<file path="src/rtl/mem_port_arbiter_pkg.sv">
// Shared types for the F/M memory port arbiter.
// State encodings and the issue-selection helper used by the top.
// No logic of its own.
package mem_port_arbiter_pkg;

  // Arbiter FSM states: one request phase and one wait phase per requester.
  typedef enum logic [2:0] {
    ARB_IDLE   = 3'd0,
    ARB_F_REQ  = 3'd1,
    ARB_F_WAIT = 3'd2,
    ARB_D_REQ  = 3'd3,
    ARB_D_WAIT = 3'd4
  } arb_state_e;

  // Which requester (if any) is granted the memory in an IDLE cycle.
  typedef enum logic [1:0] {
    ISSUE_NONE  = 2'd0,
    ISSUE_FETCH = 2'd1,
    ISSUE_DATA  = 2'd2
  } issue_e;

  // Data access always wins over fetch; the M stage is older in the pipe.
  function automatic issue_e pick_issue(input logic dm_pending,
                                        input logic fetch_pending);
    issue_e sel;
    if (dm_pending) begin
      sel = ISSUE_DATA;
    end else if (fetch_pending) begin
      sel = ISSUE_FETCH;
    end else begin
      sel = ISSUE_NONE;
    end
    return sel;
  endfunction

  // States in which the memory request line is asserted.
  function automatic logic is_req_state(input arb_state_e s);
    return (s == ARB_F_REQ) || (s == ARB_D_REQ);
  endfunction

  // States that belong to a fetch transaction (kill applies to these).
  function automatic logic is_fetch_state(input arb_state_e s);
    return (s == ARB_F_REQ) || (s == ARB_F_WAIT);
  endfunction

endpackage

</file>
<file path="src/rtl/mem_port_arbiter.sv">
// Shares one single-ported memory between instruction fetch and data access.
// Latency: issue cycle, ack cycle(s), rvalid cycle; result visible the cycle after rvalid.
// Backpressure: one transaction outstanding; requesters stall via stall_f/stall_m until served.
module mem_port_arbiter
  import mem_port_arbiter_pkg::*;
#(
  parameter int ADDR_W = 32,
  parameter int DATA_W = 32
) (
  input  logic                  clk,
  input  logic                  rst_n,
  // fetch side
  input  logic                  i_if_req,
  input  logic [ADDR_W-1:0]     i_if_addr,
  input  logic                  i_if_take,
  input  logic                  i_if_kill,
  output logic                  o_if_valid,
  output logic [DATA_W-1:0]     o_if_rdata,
  // data side
  input  logic                  i_dm_req,
  input  logic                  i_dm_we,
  input  logic [ADDR_W-1:0]     i_dm_addr,
  input  logic [DATA_W-1:0]     i_dm_wdata,
  input  logic [DATA_W/8-1:0]   i_dm_be,
  output logic                  o_dm_valid,
  output logic [DATA_W-1:0]     o_dm_rdata,
  // hazard unit
  output logic                  o_stall_f,
  output logic                  o_stall_m,
  // memory side
  output logic                  o_mem_req,
  output logic                  o_mem_we,
  output logic [ADDR_W-1:0]     o_mem_addr,
  output logic [DATA_W-1:0]     o_mem_wdata,
  output logic [DATA_W/8-1:0]   o_mem_be,
  input  logic                  i_mem_ack,
  input  logic                  i_mem_rvalid,
  input  logic [DATA_W-1:0]     i_mem_rdata
);

  localparam int BE_W = DATA_W / 8;

  arb_state_e          r_state;
  arb_state_e          w_state_nxt;
  issue_e              w_issue;

  logic                w_dm_pending;
  logic                w_f_pending;
  logic                w_f_rsp;
  logic                w_d_rsp;
  logic                w_f_done;
  logic                w_kill_hit;

  logic                r_mem_we;
  logic [ADDR_W-1:0]   r_mem_addr;
  logic [DATA_W-1:0]   r_mem_wdata;
  logic [BE_W-1:0]     r_mem_be;

  logic                r_if_valid;
  logic [DATA_W-1:0]   r_if_rdata;
  logic                r_dm_valid;
  logic [DATA_W-1:0]   r_dm_rdata;
  logic                r_kill_pending;

  // A data request is still owed service unless it is completing this very
  // cycle (dm_valid high means the M stage's current request is the one done).
  assign w_dm_pending = i_dm_req && !r_dm_valid;
  // A fetch is owed only if the buffer is empty and the PC is not being redirected.
  assign w_f_pending  = i_if_req && !r_if_valid && !i_if_kill;

  // State register.
  always_ff @(posedge clk or negedge rst_n) begin
    if (!rst_n) begin
      r_state <= ARB_IDLE;
    end else begin
      r_state <= w_state_nxt;
    end
  end

  // Next-state logic; the grant decision is only taken in IDLE.
  always_comb begin
    w_state_nxt = r_state;
    w_issue     = ISSUE_NONE;
    unique case (r_state)
      ARB_IDLE: begin
        w_issue = pick_issue(w_dm_pending, w_f_pending);
        if (w_issue == ISSUE_DATA) begin
          w_state_nxt = ARB_D_REQ;
        end else if (w_issue == ISSUE_FETCH) begin
          w_state_nxt = ARB_F_REQ;
        end
      end
      ARB_F_REQ:  if (i_mem_ack)    w_state_nxt = ARB_F_WAIT;
      ARB_F_WAIT: if (i_mem_rvalid) w_state_nxt = ARB_IDLE;
      ARB_D_REQ:  if (i_mem_ack)    w_state_nxt = ARB_D_WAIT;
      ARB_D_WAIT: if (i_mem_rvalid) w_state_nxt = ARB_IDLE;
      default:                      w_state_nxt = ARB_IDLE;
    endcase
  end

  // FSM outputs: request line and response qualification (rvalid outside a
  // wait state is not ours and is dropped here).
  always_comb begin
    o_mem_req = is_req_state(r_state);
    w_f_rsp   = 1'b0;
    w_d_rsp   = 1'b0;
    case (r_state)
      ARB_F_WAIT: w_f_rsp = i_mem_rvalid;
      ARB_D_WAIT: w_d_rsp = i_mem_rvalid;
      default: ;
    endcase
  end

  // A kill arriving together with the response also discards it.
  assign w_f_done   = w_f_rsp && !r_kill_pending && !i_if_kill;
  assign w_kill_hit = i_if_kill && is_fetch_state(r_state);

  // Request fields are captured at grant time so they stay stable until ack.
  always_ff @(posedge clk or negedge rst_n) begin
    if (!rst_n) begin
      r_mem_we    <= 1'b0;
      r_mem_addr  <= '0;
      r_mem_wdata <= '0;
      r_mem_be    <= '0;
    end else begin
      case (w_issue)
        ISSUE_DATA: begin
          r_mem_we    <= i_dm_we;
          r_mem_addr  <= i_dm_addr;
          r_mem_wdata <= i_dm_wdata;
          r_mem_be    <= i_dm_be;
        end
        ISSUE_FETCH: begin
          r_mem_we    <= 1'b0;
          r_mem_addr  <= i_if_addr;
          r_mem_wdata <= '0;
          r_mem_be    <= '1;
        end
        default: ;
      endcase
    end
  end

  // Remember that the in-flight fetch was killed; its response is thrown away.
  always_ff @(posedge clk or negedge rst_n) begin
    if (!rst_n) begin
      r_kill_pending <= 1'b0;
    end else if (w_f_rsp) begin
      r_kill_pending <= 1'b0;
    end else if (w_kill_hit) begin
      r_kill_pending <= 1'b1;
    end
  end

  // One-entry fetch buffer; a new word arriving beats a simultaneous take.
  always_ff @(posedge clk or negedge rst_n) begin
    if (!rst_n) begin
      r_if_valid <= 1'b0;
      r_if_rdata <= '0;
    end else if (w_f_done) begin
      r_if_valid <= 1'b1;
      r_if_rdata <= i_mem_rdata;
    end else if (i_if_take || i_if_kill) begin
      r_if_valid <= 1'b0;
    end
  end

  // Data completion: one-cycle pulse, read data held until the next completion.
  always_ff @(posedge clk or negedge rst_n) begin
    if (!rst_n) begin
      r_dm_valid <= 1'b0;
      r_dm_rdata <= '0;
    end else begin
      r_dm_valid <= w_d_rsp;
      if (w_d_rsp) begin
        r_dm_rdata <= i_mem_rdata;
      end
    end
  end

  assign o_mem_we    = r_mem_we;
  assign o_mem_addr  = r_mem_addr;
  assign o_mem_wdata = r_mem_wdata;
  assign o_mem_be    = r_mem_be;
  assign o_if_valid  = r_if_valid;
  assign o_if_rdata  = r_if_rdata;
  assign o_dm_valid  = r_dm_valid;
  assign o_dm_rdata  = r_dm_rdata;
  assign o_stall_f   = i_if_req && !r_if_valid;
  assign o_stall_m   = i_dm_req && !r_dm_valid;

  // Request fields must not move while the memory has not yet accepted them.
  property p_req_stable;
    @(posedge clk) disable iff (!rst_n)
      (o_mem_req && !i_mem_ack) |=>
        (o_mem_req && $stable(o_mem_addr) && $stable(o_mem_we) &&
         $stable(o_mem_wdata) && $stable(o_mem_be));
  endproperty
  a_req_stable: assert property (p_req_stable);

  // dm_valid is a single-cycle pulse.
  property p_dm_pulse;
    @(posedge clk) disable iff (!rst_n) o_dm_valid |=> !o_dm_valid;
  endproperty
  a_dm_pulse: assert property (p_dm_pulse);

endmodule

</file>
<file path="config.mk">
export PLATFORM = ihp-sg13g2
export DESIGN_NAME = mem_port_arbiter
export DESIGN_NICKNAME = d
export VERILOG_FILES = /design/src/rtl/mem_port_arbiter_pkg.sv /design/src/rtl/mem_port_arbiter.sv
export SDC_FILE = /design/constraint.sdc
export NUM_CORES = 1
export LEC_CHECK = 0
export BUFFER_PORTS_ARGS = -buffer_cell sg13g2_buf_2
export CORE_MARGIN = 25
export CORE_UTILIZATION = 44
export CTS_CLUSTER_SIZE = 6
export DETAILED_ROUTE_END_ITERATION = 12
export GPL_ROUTABILITY_DRIVEN = 1
export PLACE_DENSITY = 0.82
export SLEW_MARGIN = 25
export SYNTH_ARGS = -nofsm -noshare
export SYNTH_HDL_FRONTEND = slang
export SYNTH_SLANG_ARGS = --single-unit
</file>
<file path="constraint.sdc">
create_clock -name clk -period 1.62 [get_ports clk]
set_input_delay 0.162 -clock clk [delete_from_list [all_inputs] [get_ports clk]]
set_output_delay 0.162 -clock clk [all_outputs]
set_load 0.05 [all_outputs]
</file>
Word-level counts from Yosys, hierarchy flattened
Cells that the tools add are included.
{"block": "totals", "out_inout_bits": 138, "reg_bits": 139, "in_bits": 141, "elab_cells": 61}
{"block": "op_classes", "eq_ne": 12, "n_mux": 20, "n_reduce_logical": 19}
{"op": "32-bit one-hot mux with 2 select lines", "n": 2}
{"op": "3-bit two-way mux", "n": 5}
{"op": "3-bit one-hot mux with 4 select lines", "n": 1}
{"op": "4-bit one-hot mux with 2 select lines", "n": 1}
{"op": "1-bit two-way mux", "n": 7}
{"op": "3-bit by 2-bit == test with 1-bit output (second input constant)", "n": 2}
{"op": "1-bit logical AND", "n": 6}
{"op": "2-bit two-way mux", "n": 3}
{"op": "2-bit nonzero test", "n": 3}
{"op": "2-bit by 1-bit == test with 1-bit output (second input constant)", "n": 2}
{"op": "2-bit == test (second input constant)", "n": 2}
{"op": "1-bit zero test", "n": 4}
{"op": "2-bit inequality test (second input constant)", "n": 2}
{"op": "4-bit AND reduction", "n": 1}
{"op": "3-bit by 1-bit == test with 1-bit output (second input constant)", "n": 1}
{"op": "3-bit == test (second input constant)", "n": 1}
{"op": "3-bit zero test", "n": 1}
{"op": "1-bit logical OR", "n": 3}
{"op": "3-bit inequality test (second input constant)", "n": 1}
{"op": "2-bit by 1-bit inequality test with 1-bit output (second input constant)", "n": 1}
{"op": "1-bit one-hot mux with 2 select lines", "n": 1}
{"op": "2-bit OR reduction", "n": 1}

Logic depth before layout (Yosys ltp)
Gate-level depths: netlist (run 1).
{"block": "logic_depth", "word_depth": 10, "mapped_depth": 8, "mapped_depth_nobuf": 5}

Worst setup path before layout (run 1)
OpenSTA, ideal clock, no wires.
{"block": "synth_timing", "path_type": "flip-flop to flip-flop", "from": "reg r_dm_valid (netlist: o_dm_valid)", "to": "reg r_mem_addr[10] (netlist: o_mem_addr[10])", "period_less_slack_ns": 1.332, "path_stages_with_launch": 9, "path_slack_ns": 0.288, "t_arrival_ns": 1.210, "n_path_buf": 3, "required_ns": 1.498, "cell_sequence": "dfrbpq_1 > nand2b_2 > inv_1 > nor4_2 > buf_4 > or2_2 > buf_8 > buf_16 > o21ai_1"}
{"block": "synth_via", "elab_chain_cells": 7}
{"item": "start, declared", "line_no": "mem_port_arbiter.sv:61", "text": "logic r_dm_valid;"}
{"item": "start signal, assigned", "line_no": "mem_port_arbiter.sv:174", "text": "r_dm_valid <= w_d_rsp;"}
{"item": "1-bit zero test *"}
{"item": "1-bit logical AND *"}
{"item": "named net o_stall_m", "line_no": "mem_port_arbiter.sv:29", "text": "output logic o_stall_m,"}
{"item": "2-bit two-way mux *", "line_no": "mem_port_arbiter_pkg.sv:26", "text": "if (dm_pending) begin"}
{"item": "2-bit two-way mux * (2 in a row)", "line_no": "mem_port_arbiter.sv:84", "text": "unique case (r_state)"}
{"item": "2-bit by 1-bit == test with 1-bit output / 2-bit == test (equally long branches)", "line_no": "mem_port_arbiter.sv:126", "text": "case (w_issue)"}
{"item": "32-bit one-hot mux with 2 select lines / 2-bit nonzero test (equally long branches)"}
{"item": "end signal, assigned", "line_no": "mem_port_arbiter.sv:129", "text": "r_mem_addr <= i_dm_addr;"}
{"item": "end signal, assigned", "line_no": "mem_port_arbiter.sv:135", "text": "r_mem_addr <= i_if_addr;"}
{"item": "end, declared", "line_no": "mem_port_arbiter.sv:55", "text": "logic [ADDR_W-1:0] r_mem_addr;"}
Mark *: on every way through the listed nets, which the timed path passes. The rest lies on a longest branch. The select of a mux whose other input is x is not followed.
A chain may end at the register's enable or synchronous reset.

Worst setup path after layout (run 1)
{"block": "layout_timing", "from": "reg r_state[2]", "to": "reg r_mem_addr[31] (netlist: o_mem_addr[31])"}
{"block": "layout_via", "elab_chain_cells": 4}
{"item": "start, declared", "line_no": "mem_port_arbiter.sv:43", "text": "arb_state_e r_state;"}
{"item": "start signal, assigned", "line_no": "mem_port_arbiter.sv:76", "text": "r_state <= w_state_nxt;"}
{"item": "3-bit zero test *", "line_no": "mem_port_arbiter.sv:84"}
{"item": "2-bit two-way mux *", "line_no": "mem_port_arbiter.sv:84"}
{"item": "2-bit by 1-bit == test with 1-bit output / 2-bit == test (equally long branches)", "line_no": "mem_port_arbiter.sv:126"}
{"item": "32-bit one-hot mux with 2 select lines / 2-bit nonzero test (equally long branches)"}
Every way passes the cells marked *; elsewhere a longest branch is shown, timed or not.

==> results of run 1 <==
[worst min-delay path, delay by kind of cell]
family	cells	cell delay [ns]
AOI/OAI and AO/OA	1	0.05
buffers and inverters	1	0.08
and+or+nand+nor	1	0.05
[registers in the layout, summed over array words and instances (netlist names), 3 cells and up]
register and flops:
o_dm_rdata 32, o_if_rdata 32, o_mem_addr 32, o_mem_be 4, o_mem_wdata 32, r_state 3
[Yosys cell counts, types with 2 or more instances]
master	count	area, um2
sg13g2_a22oi_1	33	358
sg13g2_buf_4	12	174
sg13g2_buf_1	3	21.8
sg13g2_nand2b_1	3	27.2
sg13g2_nand3_1	2	18.1
sg13g2_dfrbpq_1	139	6810
sg13g2_nand2_1	69	501
sg13g2_mux2_1	68	1230
sg13g2_o21ai_1	37	336
sg13g2_inv_1	37	201
sg13g2_a21oi_1	36	327
sg13g2_buf_16	3	136
sg13g2_buf_8	4	94.3
sg13g2_nor2_1	5	36.3
sg13g2_or2_1	5	45.4
sg13g2_buf_2	12	109
[cells in the final DEF (no fill, tap or decap)]
cell                    n
sg13g2_a21oi_1         36
sg13g2_a22oi_1         33
sg13g2_buf_1           71
sg13g2_buf_16          16
sg13g2_buf_2          282
sg13g2_buf_4            2
sg13g2_buf_8           33
sg13g2_dfrbpq_1       139
sg13g2_dlygate4sd3_1   92
sg13g2_inv_1           48
sg13g2_mux2_1          68
sg13g2_nand2_1         69
sg13g2_nand2b_1         3
sg13g2_nand2b_2         1
sg13g2_nand3_1          2
sg13g2_nor2_1           5
sg13g2_nor2_2           1
sg13g2_nor2b_1          1
sg13g2_nor2b_2          1
sg13g2_nor4_2           1
sg13g2_o21ai_1         37
sg13g2_or2_1            5
sg13g2_or2_2            1
sg13g2_or3_1            1
sg13g2_or4_1            1
sg13g2_xnor2_1          1
[layout make-up]
type                            count  area share, %
Sequential cell                   139           42.1
Multi-Input combinational cell    267           18.6
Clock inverter                     11          0.370
Inverter                           37           1.24
Timing Repair Buffer              447           28.5
Clock buffer                       49           9.29
[per-layer routing]
layer / global-route usage [%] / share of wire, %
Metal5: 0 / 0.041
Metal4: 0.577 / 4.8
Metal3: 15.0 / 43
Metal2: 24.2 / 52
[metrics by stage]
stage / utilization (%) / worst slack, ns
after CTS: 69.2 / 0.0311
after global routing: 69.5 / 0.00576
final: 69.5 / 0.115
after detailed placement: 56.2 / 0.294
after global placement: 56.2 / 0.331
after floorplan: - / 0.288
[kinds of logic after synthesis]
kind of cell | Yosys count
AND/OR/NAND/NOR | 92
XOR/XNOR | 1
buffers and inverters | 71
multiplexers | 68
flip-flops | 139
AO/OA/AOI/OAI | 106
[path summary, 6_finish.rpt]
| kind | slack (ns) | from | endpoint | depth (start not counted) |
|---|---|---|---|---|
| min reg2reg | 0.30 | o_mem_wdata[26]$_DFFE_PN0P_ | o_mem_wdata[26]$_DFFE_PN0P_ | 2 |
| max in group asynchronous | 1.05 | rst_n | o_mem_addr[2]$_DFFE_PN0P_ | 3 |
| max reg2reg | 0.12 | r_state[2]$_DFFE_PN0P_ | o_mem_addr[31]$_DFFE_PN0P_ | 7 |
| min | 0.01 | i_mem_ack | r_state[2]$_DFFE_PN0P_ | 3 |
| max | 0.12 | r_state[2]$_DFFE_PN0P_ | o_mem_addr[31]$_DFFE_PN0P_ | 7 |
| min in group asynchronous | 0.19 | rst_n | o_dm_rdata[13]$_DFFE_PN0P_ | 2 |
[power groups by stage]
| stage | combinational [uW] | clock (uW) | sequential (uW) |
|---|---|---|---|
| detailed placement | 5630 | 0 | 7340 |
| CTS | 5770 | 4200 | 7330 |
| floorplan | 1600 | 0 | 9650 |
| finish | 5820 | 4170 | 7360 |
| global placement | 5550 | 0 | 7320 |
| global route | 6120 | 4380 | 7460 |
[repair_timing]
| item | 4_1_cts | 5_1_grt |
|---|---|---|
| endpoints found under the hold margin | 112 | 2 |
| setup buffers | 0 | 3 |
| gates resized for setup | 0 | 2 |
| hold buffers | 90 | 2 |
| endpoints found under the setup margin | 0 | 2 |
==> report_table.html, run 1 <==
<table>
<tr><th>Metric</th><th>Value</th></tr>
<tr><th colspan="2">Setup path</th></tr>
<tr><td>Largest delay contributor family on the critical path</td><td>buffers and inverters</td></tr>
<tr><td>Kind of start point of the critical path</td><td>flip-flop</td></tr>
<tr><td>CP arrival</td><td>approximately 1.7 ns</td></tr>
<tr><td>Crit path max fanout</td><td>8</td></tr>
<tr><td>List of cells traversed by the critical path</td><td>or3_1, nor4_2, buf_4, buf_1, a22oi_1, dlygate4sd3_1, o21ai_1</td></tr>
<tr><td>Buffers &amp; Inverters on Critical Path</td><td>3</td></tr>
<tr><td>Biggest cell delay along the critical path</td><td>approximately 0.4 ns</td></tr>
<tr><td>Required time at the endpoint of the critical path</td><td>around 1.9 ns</td></tr>
<tr><td>Slowest-stage cell, CP</td><td>sg13g2_dlygate4sd3_1</td></tr>
<tr><td>Worst Setup End Kind</td><td>flip-flop</td></tr>
<tr><td>Path type of the worst setup path</td><td>reg2reg</td></tr>
<tr><th colspan="2">Logic synthesis</th></tr>
<tr><td>Fraction of synthesized cell area in xor and xnor cells</td><td>less than 1%</td></tr>
<tr><td>Number of distinct library cells after synthesis</td><td>25</td></tr>
<tr><td>Flip-flop and latch count after synthesis</td><td>139</td></tr>
<tr><td>Synthesized area</td><td>10,600 um2</td></tr>
<tr><td>Largest family of logic cells by synthesized area</td><td>multiplexers</td></tr>
<tr><td>Ys flop type</td><td>sg13g2_dfrbpq_1</td></tr>
<tr><td>Cells after Synth</td><td>around 480</td></tr>
<tr><td>Synthesized-area fraction occupied by and/or/nand/nor cells</td><td>6.97%</td></tr>
<tr><td>Syn nets</td><td>618</td></tr>
<tr><td>Synth Area per Inst</td><td>22.1 um2</td></tr>
<tr><td>Compound-Gate Fraction of Synth Area</td><td>roughly a tenth</td></tr>
<tr><td>Multiplexer fraction of the synthesized cell area</td><td>11.7%</td></tr>
<tr><td>Register area share after synthesis</td><td>approximately 65%</td></tr>
<tr><td>Yosys warnings</td><td>1</td></tr>
<tr><th colspan="2">Floorplanning</th></tr>
<tr><td>Vert. Die Dim</td><td>205 um</td></tr>
<tr><td>Site Rows</td><td>40</td></tr>
<tr><td>Die X</td><td>205 um</td></tr>
<tr><td>Total number of tap cells</td><td>0</td></tr>
<tr><td>Number of top-level pins</td><td>279</td></tr>
<tr><td>Initial Util</td><td>a little under half</td></tr>
<tr><td>Core Area</td><td>23,300 um2</td></tr>
<tr><td>Die area</td><td>42,000 um2</td></tr>
<tr><th colspan="2">Place</th></tr>
<tr><td>Final weighted congestion of routability-driven global placement</td><td>between 0.6 and 0.7</td></tr>
<tr><td>Count of buffers inserted at the top-level ports</td><td>278</td></tr>
<tr><td>DPL Wire Length</td><td>22.1 mm</td></tr>
<tr><td>Post-detailed-placement cell area</td><td>13,100 um2</td></tr>
<tr><td>Placed Cells</td><td>795</td></tr>
<tr><th colspan="2">Worst hold path</th></tr>
<tr><td>Path type of the worst min-delay path</td><td>in2reg</td></tr>
<tr><th colspan="2">Outcome</th></tr>
<tr><td>Result of the run</td><td>complete, but fails checks</td></tr>
<tr><td>Violations in the final reports</td><td>fanout limit</td></tr>
<tr><th colspan="2">Clock network</th></tr>
<tr><td>Max clock buf depth</td><td>3</td></tr>
<tr><td>TritonCTS clock tree</td><td>done</td></tr>
<tr><td>Clock transition at the registers of the reported paths</td><td>about 0.02 ns</td></tr>
<tr><td>Latest clock arrival within the worst-skew pair</td><td>around 0.37 ns</td></tr>
<tr><td>Clk sinks</td><td>139</td></tr>
<tr><td>Num CTS Buffers</td><td>49</td></tr>
<tr><td>CTS H-Tree Depth</td><td>5</td></tr>
<tr><td>Root buffer selected by CTS</td><td>sg13g2_buf_8</td></tr>
<tr><th colspan="2">Final layout</th></tr>
<tr><td>Nets</td><td>1,082</td></tr>
<tr><td>Antenna fix cells</td><td>0</td></tr>
<tr><td>Ratio of cells with drive above 1 in the final layout</td><td>35.6%</td></tr>
<tr><td>Area grow syn2layout</td><td>53.4%</td></tr>
<tr><td>Filler cells</td><td>982</td></tr>
<tr><td>Cell area after layout</td><td>around 16,000 um2</td></tr>
<tr><td>Area occupied by multi-input gates</td><td>3000 um2</td></tr>
<tr><td>Finished Layout Cells</td><td>between 900 and 1,000</td></tr>
<tr><td>Area of all sequential standard cells</td><td>around 6800 um2</td></tr>
<tr><th colspan="2">Pwr</th></tr>
<tr><td>Total design power</td><td>17,400 uW</td></tr>
<tr><td>Net switching power of the design</td><td>5740 uW</td></tr>
<tr><td>Share of total power in the clock network</td><td>24.1%</td></tr>
<tr><td>Standby leakage power</td><td>between 0.6 and 0.7 uW</td></tr>
<tr><td>Internal power component</td><td>11,600 uW</td></tr>
<tr><td>Power per Cell Area</td><td>approximately 1100 nW/um2</td></tr>
<tr><td>Net switching share of the total power</td><td>between 30% and 40%</td></tr>
<tr><td>VDD IR-drop max</td><td>10,100 uV</td></tr>
<tr><td>Flop pwr share</td><td>42.4%</td></tr>
<tr><td>Combinational share of power</td><td>between 30 and 40%</td></tr>
<tr><th colspan="2">Drt</th></tr>
<tr><td>Via-per-instance ratio</td><td>5.61</td></tr>
<tr><td>Routed length on Metal2</td><td>16.5 mm</td></tr>
<tr><td>Routed length per instance</td><td>approximately 33 um</td></tr>
<tr><td>Via count</td><td>5,334</td></tr>
<tr><td>Wire length after detailed routing</td><td>between 30 and 40 mm</td></tr>
<tr><td>Antenna Violating Nets Remaining</td><td>0</td></tr>
<tr><td>Metal4 routed WL</td><td>1.52 mm</td></tr>
<tr><td>Metal3 Wirelength</td><td>13.6 mm</td></tr>
<tr><td>Total DRC errors in the routed layout</td><td>0</td></tr>
<tr><td>Number of search-and-repair iterations in the first detailed-routing pass</td><td>4</td></tr>
<tr><td>Starting DRC count in detailed routing</td><td>366</td></tr>
<tr><th colspan="2">STA</th></tr>
<tr><td>Minimum clock period</td><td>1.50 ns</td></tr>
<tr><td>Number of max-fanout violations in the final report</td><td>1</td></tr>
<tr><td>Clk_skew</td><td>0.00493 ns</td></tr>
<tr><td>F_max</td><td>665 MHz</td></tr>
<tr><td>Final number of hold-violating endpoints</td><td>0</td></tr>
<tr><td>Worst hold slack</td><td>0.0136 ns</td></tr>
<tr><td>Final setup TNS</td><td>0 ns</td></tr>
<tr><td>Actual slew at the worst max-slew pin</td><td>between 0.3 and 0.4 ns</td></tr>
<tr><td>Endpoints failing setup</td><td>0</td></tr>
<tr><td>Final clock period utilization by the worst path</td><td>92.9%</td></tr>
<tr><td>RSZ-0062 raised after global routing</td><td>false</td></tr>
<tr><td>Total count of max-transition violations in the final report</td><td>0</td></tr>
<tr><td>Rel. slew slack</td><td>84.5%</td></tr>
<tr><th colspan="2">GRT</th></tr>
<tr><td>Largest net degree at the start of global routing</td><td>17</td></tr>
<tr><td>Number of antenna violations at the first check in global routing</td><td>0</td></tr>
<tr><td>First-pass GRT wire length</td><td>44.3 mm</td></tr>
<tr><td>Overall Global Routing Usage</td><td>9.69%</td></tr>
<tr><td>GRT Residual Overflow</td><td>0</td></tr>
<tr><td>Via count of the first global-routing pass</td><td>5,576</td></tr>
<tr><th colspan="2">Flow run</th></tr>
<tr><td>Number of max-cap violations</td><td>0</td></tr>
</table>
Note: power is estimated with default switching activity, not from simulation.
==> run 2: changes to the inputs <==
--- a/config.mk
+++ b/config.mk
@@ -5,13 +5,14 @@
 export SDC_FILE = /design/constraint.sdc
 export NUM_CORES = 1
 export LEC_CHECK = 0
-export BUFFER_PORTS_ARGS = -buffer_cell sg13g2_buf_2
 export CORE_MARGIN = 25
 export CORE_UTILIZATION = 44
 export CTS_CLUSTER_SIZE = 6
 export DETAILED_ROUTE_END_ITERATION = 12
+export DONT_BUFFER_PORTS = 1
 export GPL_ROUTABILITY_DRIVEN = 1
-export PLACE_DENSITY = 0.82
+export GPL_TIMING_DRIVEN = 0
+export PLACE_DENSITY = 0.69
 export SLEW_MARGIN = 25
 export SYNTH_ARGS = -nofsm -noshare
 export SYNTH_HDL_FRONTEND = slang
==> constraint.sdc (replaced) <==
create_clock -name clk -period 1.62 [get_ports clk]
set_input_delay 0.243 -clock clk [delete_from_list [all_inputs] [get_ports clk]]
set_output_delay 0.243 -clock clk [all_outputs]
set_load 0.05 [all_outputs]
==> report_table.html, run 2 (synthesized netlist as in run 1, its figures left out) <==
<table>
<tr><th>Metric</th><th>Value</th></tr>
<tr><th colspan="2">Outcome</th></tr>
<tr><td>Result of the run</td><td>complete, but fails checks (unchanged)</td></tr>
<tr><td>Violations in the final reports</td><td>hold timing, fanout limit (was fanout limit)</td></tr>
<tr><th colspan="2">Place</th></tr>
<tr><td>Post-Place Worst Slack</td><td>-0.226 ns (was 0.294 ns)</td></tr>
<tr><td>Placed Cells</td><td>500 (was 795)</td></tr>
<tr><td>Count of buffers inserted at the top-level ports</td><td>0 (was 278)</td></tr>
<tr><td>Final weighted congestion of routability-driven global placement</td><td>0.616 (was 0.614)</td></tr>
<tr><td>Post-detailed-placement cell area</td><td>10,700 um2 (was 13,100 um2)</td></tr>
<tr><td>DPL Wire Length</td><td>20.2 mm (was 22.1 mm)</td></tr>
<tr><th colspan="2">Drt</th></tr>
<tr><td>Number of search-and-repair iterations in the first detailed-routing pass</td><td>4 (unchanged)</td></tr>
<tr><td>Routed length per instance</td><td>43.2 um (was 33.3 um)</td></tr>
<tr><td>Metal4 routed WL</td><td>808 um (was 1.52 mm)</td></tr>
<tr><td>Starting DRC count in detailed routing</td><td>290 (was 366)</td></tr>
<tr><td>Metal3 Wirelength</td><td>12.7 mm (was 13.6 mm)</td></tr>
<tr><td>Wire length after detailed routing</td><td>27.8 mm (was 31.6 mm)</td></tr>
<tr><td>Via count</td><td>4,265 (was 5,334)</td></tr>
<tr><td>Total DRC errors in the routed layout</td><td>0 (unchanged)</td></tr>
<tr><td>Antenna Violating Nets Remaining</td><td>0 (unchanged)</td></tr>
<tr><td>Routed length on Metal2</td><td>14.2 mm (was 16.5 mm)</td></tr>
<tr><td>Via-per-instance ratio</td><td>6.63 (was 5.61)</td></tr>
<tr><th colspan="2">Final layout</th></tr>
<tr><td>Antenna fix cells</td><td>0 (unchanged)</td></tr>
<tr><td>Top library cells by usage in the layout, fill and taps aside</td><td>138 x sg13g2_dfrbpq_1, 79 x sg13g2_dlygate4sd3_1, 69 x sg13g2_nand2_1 (was 282 x sg13g2_buf_2, 139 x sg13g2_dfrbpq_1, 92 x sg13g2_dlygate4sd3_1)</td></tr>
<tr><td>Area occupied by multi-input gates</td><td>3000 um2 (unchanged)</td></tr>
<tr><td>Area of all sequential standard cells</td><td>6810 um2 (about the same)</td></tr>
<tr><td>Finished Layout Cells</td><td>643 (was 950)</td></tr>
<tr><td>Filler cells</td><td>1,081 (was 982)</td></tr>
<tr><td>Nets</td><td>775 (was 1,082)</td></tr>
<tr><td>Cell area after layout</td><td>13,600 um2 (was 16,200 um2)</td></tr>
<tr><td>Most common cell after layout, fill and taps aside</td><td>sg13g2_dfrbpq_1 (was sg13g2_buf_2)</td></tr>
<tr><td>Ratio of cells with drive above 1 in the final layout</td><td>14.3% (was 35.6%)</td></tr>
<tr><td>Area grow syn2layout</td><td>29.0% (was 53.4%)</td></tr>
<tr><th colspan="2">Floorplanning</th></tr>
<tr><td>Site Rows</td><td>40 (unchanged)</td></tr>
<tr><td>Die X</td><td>205 um (unchanged)</td></tr>
<tr><td>Number of top-level pins</td><td>279 (unchanged)</td></tr>
<tr><td>Die area</td><td>42,000 um2 (unchanged)</td></tr>
<tr><td>Total number of tap cells</td><td>0 (unchanged)</td></tr>
<tr><td>Initial Util</td><td>45.3% (unchanged)</td></tr>
<tr><td>Vert. Die Dim</td><td>205 um (unchanged)</td></tr>
<tr><td>Core Area</td><td>23,300 um2 (unchanged)</td></tr>
<tr><th colspan="2">Clock network</th></tr>
<tr><td>Max clock buf depth</td><td>3 (unchanged)</td></tr>
<tr><td>Clock transition at the registers of the reported paths</td><td>0.02 ns (about the same)</td></tr>
<tr><td>CTS H-Tree Depth</td><td>5 (unchanged)</td></tr>
<tr><td>Root buffer selected by CTS</td><td>sg13g2_buf_8 (unchanged)</td></tr>
<tr><td>Latest clock arrival within the worst-skew pair</td><td>0.36 ns (was 0.37 ns)</td></tr>
<tr><td>Clk sinks</td><td>139 (unchanged)</td></tr>
<tr><td>Num CTS Buffers</td><td>49 (unchanged)</td></tr>
<tr><td>TritonCTS clock tree</td><td>done (unchanged)</td></tr>
<tr><th colspan="2">GRT</th></tr>
<tr><td>GRT Residual Overflow</td><td>0 (unchanged)</td></tr>
<tr><td>Overall Global Routing Usage</td><td>8.41% (was 9.69%)</td></tr>
<tr><td>Via count of the first global-routing pass</td><td>4,362 (was 5,576)</td></tr>
<tr><td>Largest net degree at the start of global routing</td><td>140 (was 17)</td></tr>
<tr><td>First-pass GRT wire length</td><td>38.3 mm (was 44.3 mm)</td></tr>
<tr><td>Number of antenna violations at the first check in global routing</td><td>0 (unchanged)</td></tr>
<tr><th colspan="2">Setup path</th></tr>
<tr><td>Levels on crit path</td><td>9 (was 7)</td></tr>
<tr><td>Largest delay contributor family on the critical path</td><td>buffers and inverters (unchanged)</td></tr>
<tr><td>Required time at the endpoint of the critical path</td><td>1.86 ns (was 1.85 ns)</td></tr>
<tr><td>Reg-to-Reg Start</td><td>o_dm_valid$_DFF_PN0_ (was r_state[2]$_DFFE_PN0P_)</td></tr>
<tr><td>Crit path max fanout</td><td>8 (unchanged)</td></tr>
<tr><td>Worst Setup End Kind</td><td>flip-flop (unchanged)</td></tr>
<tr><td>Slowest-stage cell, CP</td><td>sg13g2_dfrbpq_2 (was sg13g2_dlygate4sd3_1)</td></tr>
<tr><td>Terminus of the critical flop-to-flop path</td><td>o_mem_addr[15]$_DFFE_PN0P_ (was o_mem_addr[31]$_DFFE_PN0P_)</td></tr>
<tr><td>Kind of start point of the critical path</td><td>flip-flop (unchanged)</td></tr>
<tr><td>Buffers &amp; Inverters on Critical Path</td><td>5 (was 3)</td></tr>
<tr><td>Path type of the worst setup path</td><td>reg2reg (unchanged)</td></tr>
<tr><td>CP arrival</td><td>1.76 ns (was 1.74 ns)</td></tr>
<tr><td>Biggest cell delay along the critical path</td><td>0.26 ns (was 0.40 ns)</td></tr>
<tr><td>Path depth of the worst reg2reg path</td><td>9 (was 7)</td></tr>
<tr><td>End point of the critical path</td><td>o_mem_addr[15]$_DFFE_PN0P_ (was o_mem_addr[31]$_DFFE_PN0P_)</td></tr>
<tr><td>Crit path launch</td><td>o_dm_valid$_DFF_PN0_ (was r_state[2]$_DFFE_PN0P_)</td></tr>
<tr><td>List of cells traversed by the critical path</td><td>nand2b_2, inv_2, nor4_2, buf_4, or2_2, buf_8, buf_16, buf_1, o21ai_1 (was or3_1, nor4_2, buf_4, buf_1, a22oi_1, dlygate4sd3_1, o21ai_1)</td></tr>
<tr><td>Worst reg2reg setup slack</td><td>0.10 ns (was 0.12 ns)</td></tr>
<tr><th colspan="2">STA</th></tr>
<tr><td>Final clock period utilization by the worst path</td><td>93.8% (was 92.9%)</td></tr>
<tr><td>Final setup TNS</td><td>0 ns (unchanged)</td></tr>
<tr><td>Clk_skew</td><td>0.00367 ns (was 0.00493 ns)</td></tr>
<tr><td>RSZ-0062 raised after global routing</td><td>false (unchanged)</td></tr>
<tr><td>Number of max-fanout violations in the final report</td><td>1 (unchanged)</td></tr>
<tr><td>Minimum clock period</td><td>1.52 ns (was 1.50 ns)</td></tr>
<tr><td>Worst hold slack</td><td>-0.00650 ns (was 0.0136 ns)</td></tr>
<tr><td>Setup slack of the critical path after layout</td><td>0.101 ns (was 0.115 ns)</td></tr>
<tr><td>F_max</td><td>658 MHz (was 665 MHz)</td></tr>
<tr><td>Actual slew at the worst max-slew pin</td><td>0.497 ns (was 0.388 ns)</td></tr>
<tr><td>Final number of hold-violating endpoints</td><td>12 (was 0)</td></tr>
<tr><td>Endpoints failing setup</td><td>0 (unchanged)</td></tr>
<tr><td>Rel. slew slack</td><td>80.2% (was 84.5%)</td></tr>
<tr><td>Total count of max-transition violations in the final report</td><td>0 (unchanged)</td></tr>
<tr><th colspan="2">Flow run</th></tr>
<tr><td>Number of max-cap violations</td><td>0 (unchanged)</td></tr>
<tr><th colspan="2">Pwr</th></tr>
<tr><td>Standby leakage power</td><td>0.748 uW (was 0.613 uW)</td></tr>
<tr><td>VDD IR-drop max</td><td>15,000 uV (was 10,100 uV)</td></tr>
<tr><td>Power per Cell Area</td><td>1210 nW/um2 (was 1070 nW/um2)</td></tr>
<tr><td>Total design power</td><td>16,400 uW (was 17,400 uW)</td></tr>
<tr><th colspan="2">Worst hold path</th></tr>
<tr><td>Path type of the worst min-delay path</td><td>in2async (was in2reg)</td></tr>
</table>
==> run 2: cell count changes in the layout (fill, tap and decap cells not counted) <==
cell,before,now
sg13g2_inv_1,48,47
sg13g2_dfrbpq_1,139,138
sg13g2_buf_16,16,19
sg13g2_dlygate4sd3_1,92,79
sg13g2_dfrbpq_2,0,1
sg13g2_buf_2,282,17
sg13g2_inv_2,0,1
sg13g2_buf_4,2,12
sg13g2_buf_1,71,25
sg13g2_buf_8,33,37
==> run 2: worst register-to-register path, stage delays in order, from the launching register on <==
cell             delay, ns
sg13g2_dfrbpq_2       0.26
sg13g2_nand2b_2       0.17
sg13g2_inv_2          0.13
sg13g2_nor4_2         0.14
sg13g2_buf_4          0.16
sg13g2_or2_2          0.10
sg13g2_buf_8          0.09
sg13g2_buf_16         0.07
sg13g2_buf_1          0.17
sg13g2_o21ai_1        0.10
==> run 2: area by class of cell <==
cell class | count | area share, %
sequential | 139 | 50.0
multi-input combinational | 267 | 22.1
clock buffer | 49 | 11.0
timing repair buffer | 106 | 11.0
buffer | 34 | 3.93
inverter | 37 | 1.49
clock inverter | 11 | 0.440
==> run 2: worst min path at each step <==
stage | end | slack [ns]
detailed placement | r_kill_pending$_DFFE_PN0P_ | 0.29
global route | o_if_rdata[20]$_DFFE_PN0P_ | -0.0003
finish | o_dm_rdata[17]$_DFFE_PN0P_ | -0.006
floorplan | r_kill_pending$_DFFE_PN0P_ | 0.27
CTS | o_dm_rdata[20]$_DFFE_PN0P_ | 0.0007
global placement | r_kill_pending$_DFFE_PN0P_ | 0.28
==> run 2: through the flow <==
step | hold WS [ns] | utilization (%)
after floorplan | 0.271 | -
after global placement | 0.282 | 45.3
after detailed placement | 0.294 | 46.0
after CTS | 0.000745 | 57.6
after global routing | -0.000307 | 58.4
final | -0.00650 | 58.4
==> run 2: what timing repair did <==
| item | 4_1_cts | 5_1_grt |
|---|---|---|
| setup buffers | 0 | 0 |
| setup endpoints to repair | 45 | 40 |
| pin swaps | 0 | 0 |
| endpoints found under the hold margin | 90 | 9 |
| hold buffers | 70 | 9 |
| gates resized for setup | 3 | 4 |
==> run 2: metal layers <==
layer | global-route usage, % | vias to the layer above | share of wire [%]
Metal5 | 0 | - | 0.025
Metal4 | 0.262 | 2 | 2.9
Metal3 | 13.9 | 122 | 46
Metal2 | 20.1 | 2078 | 51
Metal1 | - | 2063 | -
==> run 2: where the power goes <==
group,total (uW),switching (uW),internal [uW]
clock,4160,1220,2940
combinational,2180,963,1220
sequential,10100,3280,6810
